**src/rtl/imem_boot_ctrl.sv**
```systemverilog
`timescale 1ns/1ps
`default_nettype none
// ---------------------------------------------------------------------------
// imem_boot_ctrl - clear / load / run sequencer for the single-port instruction
// memory; optional IMEM_CTRL_BOUNDS_EN adds NOP-on-out-of-range + fetch_fault.  Rev 1.0
// ---------------------------------------------------------------------------
module imem_boot_ctrl #(
  parameter int ADDR_W      = 10,
  parameter int CLEAR_WORDS = 64
) (
  input  logic              SYS_clk,
  input  logic              SYS_reset,
  input  logic              load_start,
  input  logic              load_valid,
  input  logic [31:0]       load_data,
  input  logic              load_last,
  output logic              load_ready,
  input  logic              fetch_req,
  input  logic [31:0]       fetch_pc,
  output logic              fetch_valid,
  output logic [31:0]       instruction,
  output logic              core_stall,
  output logic [ADDR_W:0]   load_count,
  output logic              boot_err,
  output logic              mem_we,
  output logic [ADDR_W-1:0] mem_addr,
  output logic [31:0]       mem_wdata,
  input  logic [31:0]       mem_rdata
`ifdef IMEM_CTRL_BOUNDS_EN
  ,
  output logic              fetch_fault
`endif
);

  typedef enum logic [1:0] {
    S_CLEAR = 2'd0,
    S_LOAD  = 2'd1,
    S_RUN   = 2'd2
  } state_t;

  localparam logic [ADDR_W-1:0] c_CLR_LAST = ADDR_W'(CLEAR_WORDS - 1);
  localparam logic [ADDR_W-1:0] c_ADDR_MAX = '1;
  localparam logic [31:0]       c_NOP      = 32'h0000_0013;

  state_t              r_state;
  state_t              w_state_nxt;
  logic [ADDR_W-1:0]   r_clr_cnt;
  logic [ADDR_W:0]     r_load_count;
  logic                r_boot_err;
  logic                r_fetch_pend;
  logic [31:0]         r_instr_hold;

  logic                w_in_run;
  logic                w_squash;
  logic                w_fetch_go;
  logic                w_beat;
  logic                w_last_addr;
  logic [ADDR_W-1:0]   w_fetch_idx;
  logic [31:0]         w_fetch_data;
  logic                w_unused_pc;

  assign w_in_run    = (r_state == S_RUN);
  assign w_squash    = w_in_run & load_start;
  assign w_fetch_go  = w_in_run & fetch_req & ~load_start;
  assign w_beat      = (r_state == S_LOAD) & load_valid;
  assign w_last_addr = (r_load_count[ADDR_W-1:0] == c_ADDR_MAX);
  assign w_fetch_idx = fetch_pc[ADDR_W+1:2];

`ifdef IMEM_CTRL_BOUNDS_EN
  logic r_fetch_nop;
  logic w_fetch_oob;

  // Outside the loaded image or above the physical array: answer with a NOP.
  assign w_fetch_oob  = (|(fetch_pc >> (ADDR_W + 2))) | ({1'b0, w_fetch_idx} >= r_load_count);
  assign w_fetch_data = r_fetch_nop ? c_NOP : mem_rdata;
  assign fetch_fault  = fetch_valid & r_fetch_nop;
  assign w_unused_pc  = ^fetch_pc[1:0];

  always_ff @(posedge SYS_clk) begin
    if (!SYS_reset) begin
      r_fetch_nop <= 1'b0;
    end else begin
      r_fetch_nop <= w_fetch_go & w_fetch_oob;
    end
  end
`else
  assign w_fetch_data = mem_rdata;
  assign w_unused_pc  = ^{fetch_pc[31:ADDR_W+2], fetch_pc[1:0]};
`endif

  always_ff @(posedge SYS_clk) begin
    if (!SYS_reset) begin
      r_state      <= S_CLEAR;
      r_clr_cnt    <= '0;
      r_load_count <= '0;
      r_boot_err   <= 1'b0;
      r_fetch_pend <= 1'b0;
      r_instr_hold <= '0;
    end else begin
      r_state      <= w_state_nxt;
      r_clr_cnt    <= (r_state == S_CLEAR) ? r_clr_cnt + 1'b1 : '0;
      r_fetch_pend <= w_fetch_go;
      if (w_squash) begin
        r_load_count <= '0;
      end else if (w_beat) begin
        r_load_count <= r_load_count + 1'b1;
      end
      if (w_beat && w_last_addr && !load_last) begin
        r_boot_err <= 1'b1;
      end
      if (fetch_valid) begin
        r_instr_hold <= w_fetch_data;
      end
    end
  end

  // Only the current state drives mem_addr, so write and fetch never collide.
  always_comb begin
    w_state_nxt = r_state;
    mem_we      = 1'b0;
    mem_addr    = '0;
    mem_wdata   = '0;
    load_ready  = 1'b0;
    case (r_state)
      S_CLEAR: begin
        mem_we   = 1'b1;
        mem_addr = r_clr_cnt;
        if (r_clr_cnt == c_CLR_LAST) begin
          w_state_nxt = S_LOAD;
        end
      end
      S_LOAD: begin
        load_ready = 1'b1;
        mem_addr   = r_load_count[ADDR_W-1:0];
        if (load_valid) begin
          mem_we    = 1'b1;
          mem_wdata = load_data;
          if (load_last || w_last_addr) begin
            w_state_nxt = S_RUN;
          end
        end
      end
      S_RUN: begin
        mem_addr = w_fetch_idx;
        if (load_start) begin
          w_state_nxt = S_CLEAR;
        end
      end
      default: w_state_nxt = S_CLEAR;
    endcase
  end

  // A fetch returning in the reload cycle is squashed before it reaches the core.
  assign fetch_valid = r_fetch_pend & ~w_squash;
  assign instruction = fetch_valid ? w_fetch_data : r_instr_hold;
  assign core_stall  = ~w_in_run;
  assign load_count  = r_load_count;
  assign boot_err    = r_boot_err;

endmodule
`default_nettype wire

```
**config.mk**
```make
export PLATFORM = ihp-sg13g2
export DESIGN_NAME = imem_boot_ctrl
export DESIGN_NICKNAME = d
export VERILOG_FILES = /design/src/rtl/imem_boot_ctrl.sv
export SDC_FILE = /design/constraint.sdc
export NUM_CORES = 1
export LEC_CHECK = 0
export CORE_MARGIN = 24
export CORE_UTILIZATION = 39
export DETAILED_ROUTE_END_ITERATION = 10
export DONT_BUFFER_PORTS = 1
export PLACE_DENSITY = 0.6
export SYNTH_ARGS = -nofsm -noshare
export SYNTH_HDL_FRONTEND = slang
export SYNTH_SLANG_ARGS = --single-unit
```
**constraint.sdc**
```tcl
create_clock -name SYS_clk -period 1.6 [get_ports SYS_clk]
set_input_delay 0.08 -clock SYS_clk [delete_from_list [all_inputs] [get_ports SYS_clk]]
set_output_delay 0.08 -clock SYS_clk [all_outputs]
set_load 0.02 [all_outputs]
```
# Word level (Yosys, flattened, before mapping)
# Index checks and enable logic that the tools add are counted.
[totals]
in_bits = 102
regBits = 57
word_cells = 45
[op_classes]
n_reduce_logical = 8
add_sub_neg = 2
muxes = 12
n_eq_ne = 8
n_bitwise = 9
[ops]
columns = ["cell", "count"]
rows = [
  ["32-bit two-way mux", 3],
  ["10-bit case mux with 3 select lines", 1],
  ["11-bit by 1-bit adder with 11-bit output (second input constant)", 1],
  ["10-bit by 1-bit adder with 10-bit output (second input constant)", 1],
  ["10-bit equality test (second input constant)", 1],
  ["10-bit by 6-bit equality test with 1-bit output (second input constant)", 1],
  ["2-bit two-way mux", 4],
  ["2-bit case mux with 3 select lines", 1],
  ["1-bit AND", 5],
  ["2-bit by 1-bit != test with 1-bit output (second input constant)", 2],
  ["2-bit != test (second input constant)", 2],
  ["1-bit inverter", 4],
  ["4-bit AND reduction", 1],
  ["2-bit by 1-bit equality test with 1-bit output (second input constant)", 1],
  ["2-bit equality test (second input constant)", 1],
  ["1-bit logical AND", 2],
  ["2-bit logical NOT", 1],
  ["1-bit two-way mux", 2],
  ["1-bit case mux with 2 select lines", 1],
  ["2-bit AND reduction", 1],
  ["2-bit OR reduction", 1],
  ["1-bit logical NOT", 1],
  ["1-bit logical OR", 1],
]

# Longest topological paths before layout
# Gate-level depths: netlist of run 1.
[logic_depth]
word_depth = 5
mapped_depth = 6
ltp_nobuf = 4

# Least setup slack after synthesis of run 1
# Ideal clock, no wire load.
[synth_timing]
path_kind = "register to output"
startpoint = "reg r_state[0]"
endpoint = "out mem_wdata[10]"
path_slack_ns = 0.560
path_stages_with_launch = 7
arrival_time_ns = 0.960
required_time_ns = 1.520
n_path_buf = 3
cell_sequence = "dfrbpq_1 -> buf_8 -> nor2b_1 -> and2_1 -> buf_2 -> buf_2 -> and2_1"
[synth_between]
elab_chain_cells = 2
[synth_rtl]
columns = ["element", "line", "source"]
rows = [
  ["start, declared", "45", "state_t r_state;"],
  ["start signal, assigned", "100", "r_state <= w_state_nxt;"],
  ["2-bit by 1-bit equality test with 1-bit output", "124", "case (r_state)"],
  ["32-bit two-way mux", "124", ""],
  ["end, declared", "27", "output logic [31:0] mem_wdata,"],
]
# Every way passes these cells.

# Worst setup path after layout of run 1
[layout_timing]
startpoint = "reg r_state[1]"
endpoint = "out instruction[11]"
[layout_between]
elab_chain_cells = 5
[layout_rtl]
columns = ["element", "line", "source"]
rows = [
  ["2-bit equality test", "62", "assign w_in_run = (r_state == S_RUN);"],
  ["1-bit AND", "63", "assign w_squash = w_in_run & load_start;"],
  ["1-bit inverter", "154", "assign fetch_valid = r_fetch_pend & ~w_squash;"],
  ["1-bit AND", "154", ""],
  ["32-bit two-way mux", "155", "assign instruction = fetch_valid ? w_fetch_data : r_instr_hold;"],
  ["end, declared", "21", "output logic [31:0] instruction,"],
]
# Every way passes these cells.

==> results.txt, run 1 <==
- Of the post-synthesis cell area, the dominant cell type holds 0.505.
* Synth-to-Final Area Change: 22.1%
- The largest single stage delay on the critical path is 0.29 ns.
- The slowest stage of the critical path belongs to the cell mux2_1.
* DIE AREA: 27900 µm²
- Number of flip-flops and latches in the synthesized netlist: 57
- Pin count of the biggest net entering global routing: 40
- Clock tree from TritonCTS: done
* N_diodes: 0
* All-layer global routing usage: 0.0627
* Number of antenna violations at the first check in global routing: 0
- Number of endpoints with negative hold slack in the final report: 0
* PortBufs: 0
* Part of the power in the clock network: 0.372
- Measured against its own limit, the worst slew margin works out to 0.883.
- Initial DRC count: 72
- Final RePlAce weighted congestion: 0.565
- STA puts the critical path data arrival time at 1.41 ns.
* Horizontal die dimension: roughly 170 µm
- Main area contributors after synthesis: dfrbpq_1 51%, and2_1 12%, mux2_1 11%
- Counting along the longest clock path gives a buffer depth of 2.
- Post-Synthesis Mean Instance Area: about 17 µm²
- Number of standard-cell rows in the floorplan: 30
- Registers take 2790 µm².
- Filler Cells Inserted: 781
- Summing all non-filler instances in the final layout gives an area of 6750 µm².
* Total power per unit cell area: 475 nW/µm²
* Root buf cell: buf_4
- Summing over every cut layer, the via total after detailed routing is 2255.
- The floorplan step defined a core boundary enclosing 13500 µm².
- The min-delay analysis places its worst path in the category input port to flop.
- Multi-input gate area: roughly 2500 µm²
* Clock buffer count from CTS: 17
* Final setup slack of the worst path: 0.111 ns
- Type of the setup path with the least slack: flop to primary output
* Final Max Tran Viols: 0
- For this run, the register share of the synthesized area comes to 0.505.
* Number of max-fanout violations in the final report: 1
* Area of the mapped netlist: 5530 µm²
- Most frequent cells in the layout: 65 x and2_1, 57 x dfrbpq_1, 57 x tiehi, 37 x buf_1, 33 x mux2_1
- Dividing the detail-routed via count by the number of cells gives 5.17.
- Peak fanout along the critical path: 8
- The most numerous cell type found on the critical path is buf_1.
- The worst setup path is captured at a primary output.
- The clock reaches the later pin of the worst-skew pair after 0.32 ns.
- In this run, distinct cell masters in the synthesized netlist total 30.
- H-tree Lvls: 4
* Setup WS pre-CTS: 0.285 ns
* Layout Skew: ~0.0033 ns
- Final layout net count: 533
* Largest vdd supply drop: roughly 14 mV
- Wire length per cell after detailed routing: ~31 µm
- The worst setup path is launched from a flop.
- The share of total power dissipated in combinational logic is 0.023.
* First drt pass iteration count: 4
- Final wirelength: 13.4 mm
- DRC viols: 0
* Net switching power: 0.478 mW
* Via count of the first global-routing pass: 2366
* Number of max-cap violations: 0
- The synthesized design spends more area on one cell type than any other, namely dfrbpq_1.
- Leaving out fill and tap cells, the most frequent cell in the layout is and2_1.
* Final min period: 1.49 ns
* Global-route wire length before repair: about 19 mm
- Of the total power, the share spent switching nets is 0.149.
- The checks that failed: max-fanout violations.
- STA puts the critical path data required time at 1.52 ns.
* Sequential power share: 0.605
- Final Setup Violations: 0
- Worst R2R Setup Slack: roughly 0.18 ns
- The critical path goes through nand3b_1 -> nand2_2 -> buf_1 -> buf_1 -> mux2_1.
- The die is 167 µm tall.
- For this configuration, the core starts out at a cell density of 0.410.
- Estimated wirelength of the detail-placed design: 10.7 mm
* Overall power: 3.21 mW
* Post-Synthesis Cells: 317
- In the final layout, the share of cells above drive strength 1 is 0.0734.
* Outcome: finished, violations left
- Leakage power of the design: ~460 nW
* Total number of yosys warnings: 1
- Of the available clock period, the critical path in the final layout requires 0.931.
- Pin placement for this block handled 192 I/O pins.
- Clock-pin slew on the worst setup and hold paths: 0.03 ns
- For this design, the sink count on the clock tree is 57.
- Standard cell area after detailed placement: 5940 µm²
* Pint: 2.73 mW
- Tap cell instance count: 0
* Final antenna-violating net count: 0
- Based on the critical path, the design can be clocked at up to roughly 670 MHz.
- At the end of the flow the core is filled with cells to 0.500.
* Overflow left after global routing: 0
* Slew at the pin with the worst max-slew slack: 0.293 ns
## critical path: cells and delay by family, from the launching register on
kind / cells / cell delay [ns]
buf+inv: 2 / 0.32
simple gates: 2 / 0.24
mux: 1 / 0.29
flops: 1 / 0.23
## cells in the mapped netlist (all sizes together)
cell type / instances
nand3: 5
nand2b: 2
nor4: 3
a221oi: 1
a21o: 1
tiehi: 1
nor3: 3
and3: 2
nor2b: 3
buf: 20
xor2: 8
o21ai: 13
or4: 1
nand4: 4
mux2: 33
a21oi: 14
inv: 10
and2: 72
and4: 1
xnor2: 9
nor2: 28
nand3b: 3
dfrbpq: 57
nand2: 23
## final timing paths
path                  from               to  cells past startpoint
min             load_valid    load_count[7]                      4
max             r_state[1]  instruction[11]                      5
max reg2reg  load_count[6]       r_state[0]                      5
min reg2reg   r_clr_cnt[0]     r_clr_cnt[0]                      1
## per-layer routing
metal   part of all wire  vias up  routed length [µm]  track usage
Metal1                 -     1253                   -            -
Metal2              0.57      992                7640        0.162
Metal3              0.42       10                5690       0.0961
Metal4            0.0080        0                 107            0
Metal5                 0        -                   0            0
## cell families (layout without fill, tap and decap cells)
| group | Yosys count | in the layout | synth area share |
|---|---|---|---|
| AND/OR/NAND/NOR | 150 | 150 | 0.241 |
| flip-flops | 57 | 57 | 0.505 |
| multiplexers | 33 | 33 | 0.108 |
| buffers and inverters | 30 | 93 | 0.0505 |
| AO/OA/AOI/OAI | 29 | 29 | 0.0492 |
| XOR/XNOR | 17 | 17 | 0.0446 |
| other | 1 | 57 | 0.00131 |
## power by group through the flow
stage | Combinational (mW) | Sequential (mW) | Clock [mW]
4_1_cts | 0.0682 | 1.94 | 1.22
3_3_place_gp | 0.0365 | 1.96 | 0
2_1_floorplan | 0.0386 | 1.96 | 0
6_report | 0.0748 | 1.94 | 1.19
5_1_grt | 0.0843 | 1.94 | 1.29
3_5_place_dp | 0.0377 | 1.96 | 0
## what timing repair did
item / CTS / global route
pin swaps: 0 / 2
setup buffers: 0 / 5
hold endpoints to repair: 40 / 1
gates resized for setup: 7 / 3
setup endpoints to repair: 13 / 36
hold buffers: 16 / 1
## cell type report
| class | count | share of cell area |
|---|---|---|
| clock buffers | 17 | 0.0581 |
| clock inverters | 7 | 0.00565 |
| inverters | 10 | 0.00806 |
| multi-input cells | 229 | 0.365 |
| flip-flops and latches | 57 | 0.414 |
| tie cells | 57 | 0.0613 |
| repair buffers | 59 | 0.0884 |
## stage by stage
| stage | hold slack [ns] | setup TNS, ns | std cells |
|---|---|---|---|
| 2_1_floorplan | 0.170 | 0 | 373 |
| 3_5_place_dp | 0.175 | 0 | 384 |
| 6_report | 0.0283 | 0 | 436 |
| 3_3_place_gp | 0.173 | 0 | 384 |
| 4_1_cts | 0.0158 | 0 | 424 |
| 5_1_grt | 0.0356 | -0.204 | 436 |
## state kept, by name, summed over array words and instances (netlist names)
register      count
r_clr_cnt        10
load_count       11
r_fetch_pend      1
r_instr_hold     32
r_state           2
boot_err          1
(Power assumes the default switching activity.)
==> inputs of run 2 (changes only) <==
GPL_ROUTABILITY_DRIVEN = 0   (was not set)
MAX_ROUTING_LAYER = Metal4   (was not set)
==> results.txt, run 2 (synthesis results as in run 1) <==
* Area of the placeable core: 13500 µm² (unchanged)
* DRC viols: 0 (unchanged)
- The total negative slack for setup checks is 0 ns (unchanged).
- Most common cell after layout, fill and taps aside: and2_1
- Max Clk Rate: 664 MHz (-1.1%)
- The number of antenna repair diodes was 0 (unchanged).
* Overall power: 3.21 mW (about the same)
- The clock slew seen by the registers of the worst setup and hold paths came to 0.03 ns (about the same).
- The leakage power figure is 458 nW (+0.32%).
- The total global routing track utilization is 0.0870 (+0.0243).
- Number of cells on the worst reg-to-reg path: 5 (unchanged)
- The total length of routed wires came to 13.3 mm (-0.71%).
- Clock tree from TritonCTS: done
* Synth-to-Final Area Change: 21.7%
* Peak fanout along the critical path: 8 (unchanged)
- Number of endpoints with negative hold slack in the final report: 0 (unchanged)
* H-tree Lvls: 4 (unchanged)
- Slew at the pin with the worst max-slew slack: 0.285 ns (-0.00744 ns)
- In this run the clock root is driven by a buf_4.
- The via count is 2257 (+0.089%).
- Latest clock arrival within the worst-skew pair: 0.33 ns (about the same)
- Pin count of the biggest net entering global routing: 40 (unchanged)
- After global routing, the most crowded layer is Metal2.
- The data arrival time at the worst-slack endpoint was 1.43 ns (+0.02 ns).
* Clock buffer count from CTS: 17 (unchanged)
- Required time of the critical path: 1.52 ns (about the same)
- Final Max Tran Viols: 0 (unchanged)
* Number of antenna violations at the first check in global routing: 0 (unchanged)
* Filler Cells Inserted: 780 (-0.13%)
- Horizontal die dimension: 167 µm (unchanged)
- The register with the most flip-flops in the final layout is r_instr_hold.
- Type of the setup path with the least slack: flop to primary output
- The number of port buffers is 0 (unchanged).
- Initial Utilization: 0.410 (unchanged)
* Wire length per cell after detailed routing: 30.9 µm (+0.21%)
- Tap cell instance count: 0 (unchanged)
- In the layout the commonest cells are 65 x and2_1, 57 x tiehi, 56 x dfrbpq_1, 33 x mux2_1, 32 x buf_1.
* Final Setup Violations: 0 (unchanged)
- The total congestion overflow is 0 (unchanged).
* Final layout net count: 529 (-0.75%)
- Worst hold path stage count: 4 (unchanged)
- The post-DP HPWL was 10.7 mm (unchanged).
- The Metal3 track demand over resource in global routing was 0.0957 (-0.000370).
- Max reg flops: 32 (unchanged)
- Via count of the first global-routing pass: 2371 (+0.21%)
- Final min period: 1.51 ns (+0.0163 ns)
- The violation count after the first detailed-route iteration is 78 (+8.3%).
- The die outline area was 27900 µm² (unchanged).
- Total power per unit cell area: 477 nW/µm² (+0.39%)
- The run finished, with violations left.
- The total clock sinks is 57 (unchanged).
* Final period utilization: 0.941 (+0.0102)
- The fraction of layout cells with a size suffix above 1 was 0.0787 (+0.00531).
- The worst-case clock buffer depth was 2 (unchanged).
* Count of pins on the block boundary: 192 (unchanged)
- The row count is 30 (unchanged).
- The checks that failed: max-fanout violations.
* Layout Skew: 0.00321 ns (-0.0000539 ns)
* Global-route wire length before repair: 18.7 mm (-0.12%)
* Detailed-route vias per instance: 5.22 (+1.0%)
- Final antenna-violating net count: 0 (unchanged)
* Worst slew margin: 0.886 (+0.00297)
* Number of max-cap violations: 0 (unchanged)
- In this run the worst hold path is classified as input port to flop.
- Post-layout utilization of the core: 0.499 (-0.00148)
- The number of detailed-routing iterations run before antenna repair was 4 (unchanged).
- Number of max-fanout violations in the final report: 1 (unchanged)
* GR Util Metal2: 0.163 (+0.000477)
* Startpoint Class: flop
- The worst-case vdd ir drop is 14.0 mV (+0.27%).
- STA classifies the critical path endpoint as a primary output.
- Global routing Metal4 resource utilization: 0 (unchanged)
- The height of the die came to 167 µm (unchanged).
run 2: changes by cell type in the layout (fill, tap and decap cells not counted):
cell	before	now
buf_1	37	32
buf_4	2	3
dfrbpq_1	57	56
dfrbpq_2	0	1
run 2: final cells by class:
type / instances / area [µm²] / area share
clock buffer: 17 / 392 / 0.0582
clock inverter: 7 / 38.1 / 0.00566
inverter: 10 / 54.4 / 0.00809
multi-input combinational: 229 / 2460 / 0.366
sequential: 57 / 2790 / 0.415
tie: 57 / 414 / 0.0615
timing repair buffer: 55 / 575 / 0.0855
run 2: repair_timing:
action	in CTS	in global routing
setup endpoints to repair	13	36
pin swaps	0	1
hold buffers	16	1
setup buffers	0	1
gates resized for setup	7	4
hold endpoints to repair	40	1
run 2: critical path: stages, from the launching register on:
cell and delay [ns]:
dfrbpq_1 0.19, nand3b_1 0.12, buf_4 0.10, nand2_2 0.08, buf_2 0.14, buf_4 0.15, mux2_1 0.18, buf_1 0.13
run 2: worst paths after layout:
kind	start	endpoint	slack, ns
max	r_state[0]	instruction[29]	0.09
min	load_valid	load_count[7]	0.03
max reg2reg	load_count[6]	r_state[0]	0.18
min reg2reg	r_clr_cnt[0]	r_clr_cnt[0]	0.34
run 2: where the power goes:
group          switching, mW  internal, mW
registers            0.00531          1.94
logic                 0.0442        0.0302
clock network          0.431         0.764
run 2: metal layers:
metal / vias up / wire length (µm) / share of wire
Metal1: 1245 / - / -
Metal2: 994 / 7570 / 0.57
Metal3: 18 / 5660 / 0.42
Metal4: 0 / 117 / 0.0088
Metal5: - / 0 / 0
run 2: per-stage QoR:
step | instances | hold slack, ns | cell area, µm² | worst slack, ns
after global placement | 384 | 0.173 | 5940 | 0.300
after global routing | 432 | 0.0350 | 6730 | -0.0100
after detailed placement | 384 | 0.175 | 5940 | 0.285
after floorplan | 373 | 0.170 | 5930 | 0.560
final | 432 | 0.0265 | 6730 | 0.0942
after CTS | 424 | 0.0158 | 6650 | 0.00686
==> inputs of run 3 (changes only) <==
ABC_AREA = 1   (was not set)
==> results.txt, run 3 <==
- Fraction of final layout cells sized beyond drive strength 1: 0.0772 (-0.00149)
- The violation count after the first detailed-route iteration was 133 (+71%).
- Most common cell after layout, fill and taps aside: nor2_1
* Number of max-cap violations: 0 (unchanged)
* Slew at the pin with the worst max-slew slack: 0.274 ns (-0.0110 ns)
- Synth-to-Final Area Change: 30.0%
- The width of the die is 167 µm (-0.27%).
* Final instance area: 7130 µm² (+6.0%)
- Clock tree from TritonCTS: done
- RSZ-0062 raised after global routing: false
* Total number of yosys warnings: 1 (unchanged)
- Area of the mapped netlist: 5490 µm² (-0.75%)
- The total clock sinks came to 57 (unchanged).
- The worst register-to-register path ends at r_instr_hold[2].
* Tap cell instance count: 0 (unchanged)
- The row count is 30 (unchanged).
- Post-Place Cells: 464 (+21%)
- For this run, the leading register cell type out of synthesis is dfrbpq_1.
- The via count was 2704 (+20%).
- The largest fanout of any net on the critical path came to 8 (unchanged).
- The wire length per cell is 26.7 µm (-13%).
- In this run the critical register-to-register path is launched from r_state[1].
- Pin count of the biggest net entering global routing: 17 (-57%)
- The setup path with the least slack is of type flop to primary output.
- The height of the die was 167 µm (-0.27%).
- The sequential-to-total area share from yosys stat came to 0.509 (+0.00384).
* Global-route Metal3 utilization: 0.0905 (-0.00517)
- Slowest CP cell: dfrbpq_1
* Final layout net count: 628 (+19%)
- Simple logic cell fraction of the synthesized area: 0.340 (+0.0991)
- The total length of routed wires is 14.2 mm (+6.4%).
* Standard cell area after detailed placement: 5970 µm² (+0.46%)
- The share of Yosys cell area claimed by the top area cell type is 0.509 (+0.00384).
- Setup TNS: 0 ns (unchanged)
* Top cell types by occurrence after synthesis: 63 x nor2_1, 57 x dfrbpq_1, 56 x inv_1, 45 x nand2_1
- The total I/O pin count came to 192 (unchanged).
* Clock-pin slew on the worst setup and hold paths: 0.03 ns (about the same)
- All-layer global routing usage: 0.0957 (+0.00871)
- The fraction of synthesized cell area in xor and xnor cells is 0.00265 (-0.0420).
* Initial Utilization: 0.408 (-0.00145)
- The most common cell in the synthesized netlist is nor2_1.
- Startpoint Class: flop
- First drt pass iteration count: 4 (unchanged)
- Number of max-fanout violations in the final report: 1 (unchanged)
- GR Util Metal2: 0.198 (+0.0354)
* Number of endpoints with negative hold slack in the final report: 0 (unchanged)
* Outcome: finished, violations left
* Tightest hold margin: 0.0156 ns (-0.0109 ns)
- The peak per-stage delay on the critical path is 0.20 ns (about the same).
* Post-Synthesis Mean Instance Area: 13.9 µm² (-21%)
- The internal reg-to-reg setup slack is 0.21 ns (+0.03 ns).
* Via count of the first global-routing pass: 2831 (+19%)
- Total power per unit cell area: 458 nW/µm² (-4.1%)
- Layout Skew: 0.00720 ns (+0.00399 ns)
- Endpoint kind of the worst setup timing path: primary output
- The final number of setup-violating endpoints came to 0 (unchanged).
- Max Clk Rate: 693 MHz (+4.3%)
- The critical path ends at instruction[13].
- Final antenna-violating net count: 0 (unchanged)
* Distinct cell type count of the synthesized netlist: 22 (-27%)
- The tightest min-delay check is of the input port to flop type.
- Area of the placeable core: 13400 µm² (-0.40%)
* Clock buffer count from CTS: 17 (unchanged)
* Complex-gate fraction of the synthesized area: 0.0661 (+0.0169)
* Final min period: 1.44 ns (-0.0620 ns)
* Worst slew margin: 0.891 (+0.00440)
- The number of port buffers was 0 (unchanged).
- Violated checks: max-fanout violations
- Max Root-Sink Buffers: 2 (unchanged)
- The required time of the critical path was 1.52 ns (about the same).
- r_instr_hold holds more flip-flops than any other register.
- The worst reg2reg path depth came to 9 (+4).
* Overflow left after global routing: 0 (unchanged)
* Number of flip-flops and latches in the synthesized netlist: 57 (unchanged)
- The clock latency reported for the late side of the worst-skew pair is 0.33 ns (about the same).
* Main area contributors after synthesis: dfrbpq_1 51%, nor2_1 8.3%, nand2_1 6.0%
- Post-layout instance count excluding filler cells: 531 (+23%)
- The max-slew violation count is 0 (unchanged).
- Portion of netlist area occupied by mux cells: 0 (-0.108)
- The top cell types in the final layout, fill and taps aside, are 63 x nor2_1, 62 x inv_1, 57 x dfrbpq_1, 57 x tiehi, 44 x nand2_1.
* H-tree Lvls: 4 (unchanged)
- The number of antenna repair diodes was 0 (unchanged).
- The placement-stage worst setup slack was 0.247 ns (-0.0389 ns).
- The portion of the clock cycle consumed by the worst path in the final layout came to 0.902 (-0.0387).
* Source of the critical timing path: r_state[1]
- After synthesis, the largest family of logic cells by area is simple AND/OR/NAND/NOR gates.
- Final setup slack of the worst path: 0.156 ns (+0.0620 ns)
- DRC viols: 0 (unchanged)
- The leakage power figure came to 433 nW (-5.5%).
* Busiest layer in global routing: Metal2
* CP Cell Sequence: inv_1 -> nor2_1 -> nand2_1 -> nand2_1 -> buf_1 -> buf_2 -> nand2b_1 -> o21ai_1 -> inv_1
- Estimated wirelength of the detail-placed design: 11.5 mm (+7.3%)
- Data arrival at the endpoint of the critical path: 1.36 ns (-0.07 ns)
* Dominant cell type by area after synthesis: dfrbpq_1
- Max reg flops: 32 (unchanged)
* Largest vdd supply drop: 7.62 mV (-45%)
- Number of antenna violations at the first check in global routing: 0 (unchanged)
- Root buf cell: buf_4
- Global-route wire length before repair: 21.0 mm (+12%)
* Global routing Metal4 resource utilization: 0 (unchanged)
- DIE AREA: 27800 µm² (-0.54%)
* Detailed-route vias per instance: 5.09 (-2.5%)
- The synthesized netlist cell count came to 396 (+25%).
run 3: changes by cell type after synthesis, moves of 8 or more:
cell	delta
a21oi_1	-8
and2_1	-71
inv_1	+46
mux2_1	-33
nand2_1	+23
nand2b_1	+33
nor2_1	+35
nor2b_1	+32
nor3_1	+19
o21ai_1	+21
xnor2_1	-8
xor2_1	-8
run 3: cell type report:
class | instances | area (µm²)
tie cells | 57 | 414
fillers | 784 | 6310
clock inverters | 7 | 38.1
flip-flops and latches | 57 | 2790
multi-input cells | 264 | 2280
clock buffers | 17 | 392
repair buffers | 73 | 913
inverters | 56 | 307
run 3: worst min-delay path by stage:
stage                     from            end  slack [ns]  cells past startpoint
finish              load_start  load_count[8]        0.02                      3
global route        load_start  load_count[8]        0.03                      3
CTS                 load_start  load_count[8]        0.01                      3
detailed placement   fetch_req   r_fetch_pend        0.18                      2
global placement     fetch_req   r_fetch_pend        0.18                      2
floorplan            fetch_req   r_fetch_pend        0.17                      2
run 3: per-stage QoR:
stage / total power, mW / util
floorplan: 2.01 / -
global placement: 2.02 / 0.444
detailed placement: 2.02 / 0.444
CTS: 3.30 / 0.528
global route: 3.37 / 0.530
finish: 3.26 / 0.530
run 3: routing by layer:
| metal | up-vias | routed length [µm] | share of wire |
|---|---|---|---|
| Metal1 | 1467 | - | - |
| Metal2 | 1207 | 9070 | 0.64 |
| Metal5 | - | 0 | 0 |
| Metal4 | 0 | 211 | 0.015 |
| Metal3 | 30 | 4920 | 0.35 |
run 3: cells by family (layout without fill, tap and decap cells):
logic type	count (synthesis)	count (layout)
other	1	57
and+or+nand+nor	223	223
DFF	57	57
buffers and inverters	74	153
AOI/OAI and AO/OA	40	40
xor gates and xnor gates	1	1
run 3: power by group:
part,switching (mW),internal [mW]
Combinational,0.0496,0.0763
Sequential,0.00235,1.93
Clock,0.437,0.764
run 3: worst max-delay path, delay by kind of cell (launching register included):
family	cells	cell delay (ns)
DFF	1	0.20
AOI/OAI and AO/OA	1	0.06
and+or+nand+nor	4	0.29
buffers and inverters	4	0.49
run 3: repair_timing:
item | in CTS | in global routing
hold buffers | 41 | 0
setup buffers | 0 | 2
hold endpoints to repair | 41 | 0
cloned | 0 | 0
endpoints found under the setup margin | 8 | 25
resized for setup | 10 | 6
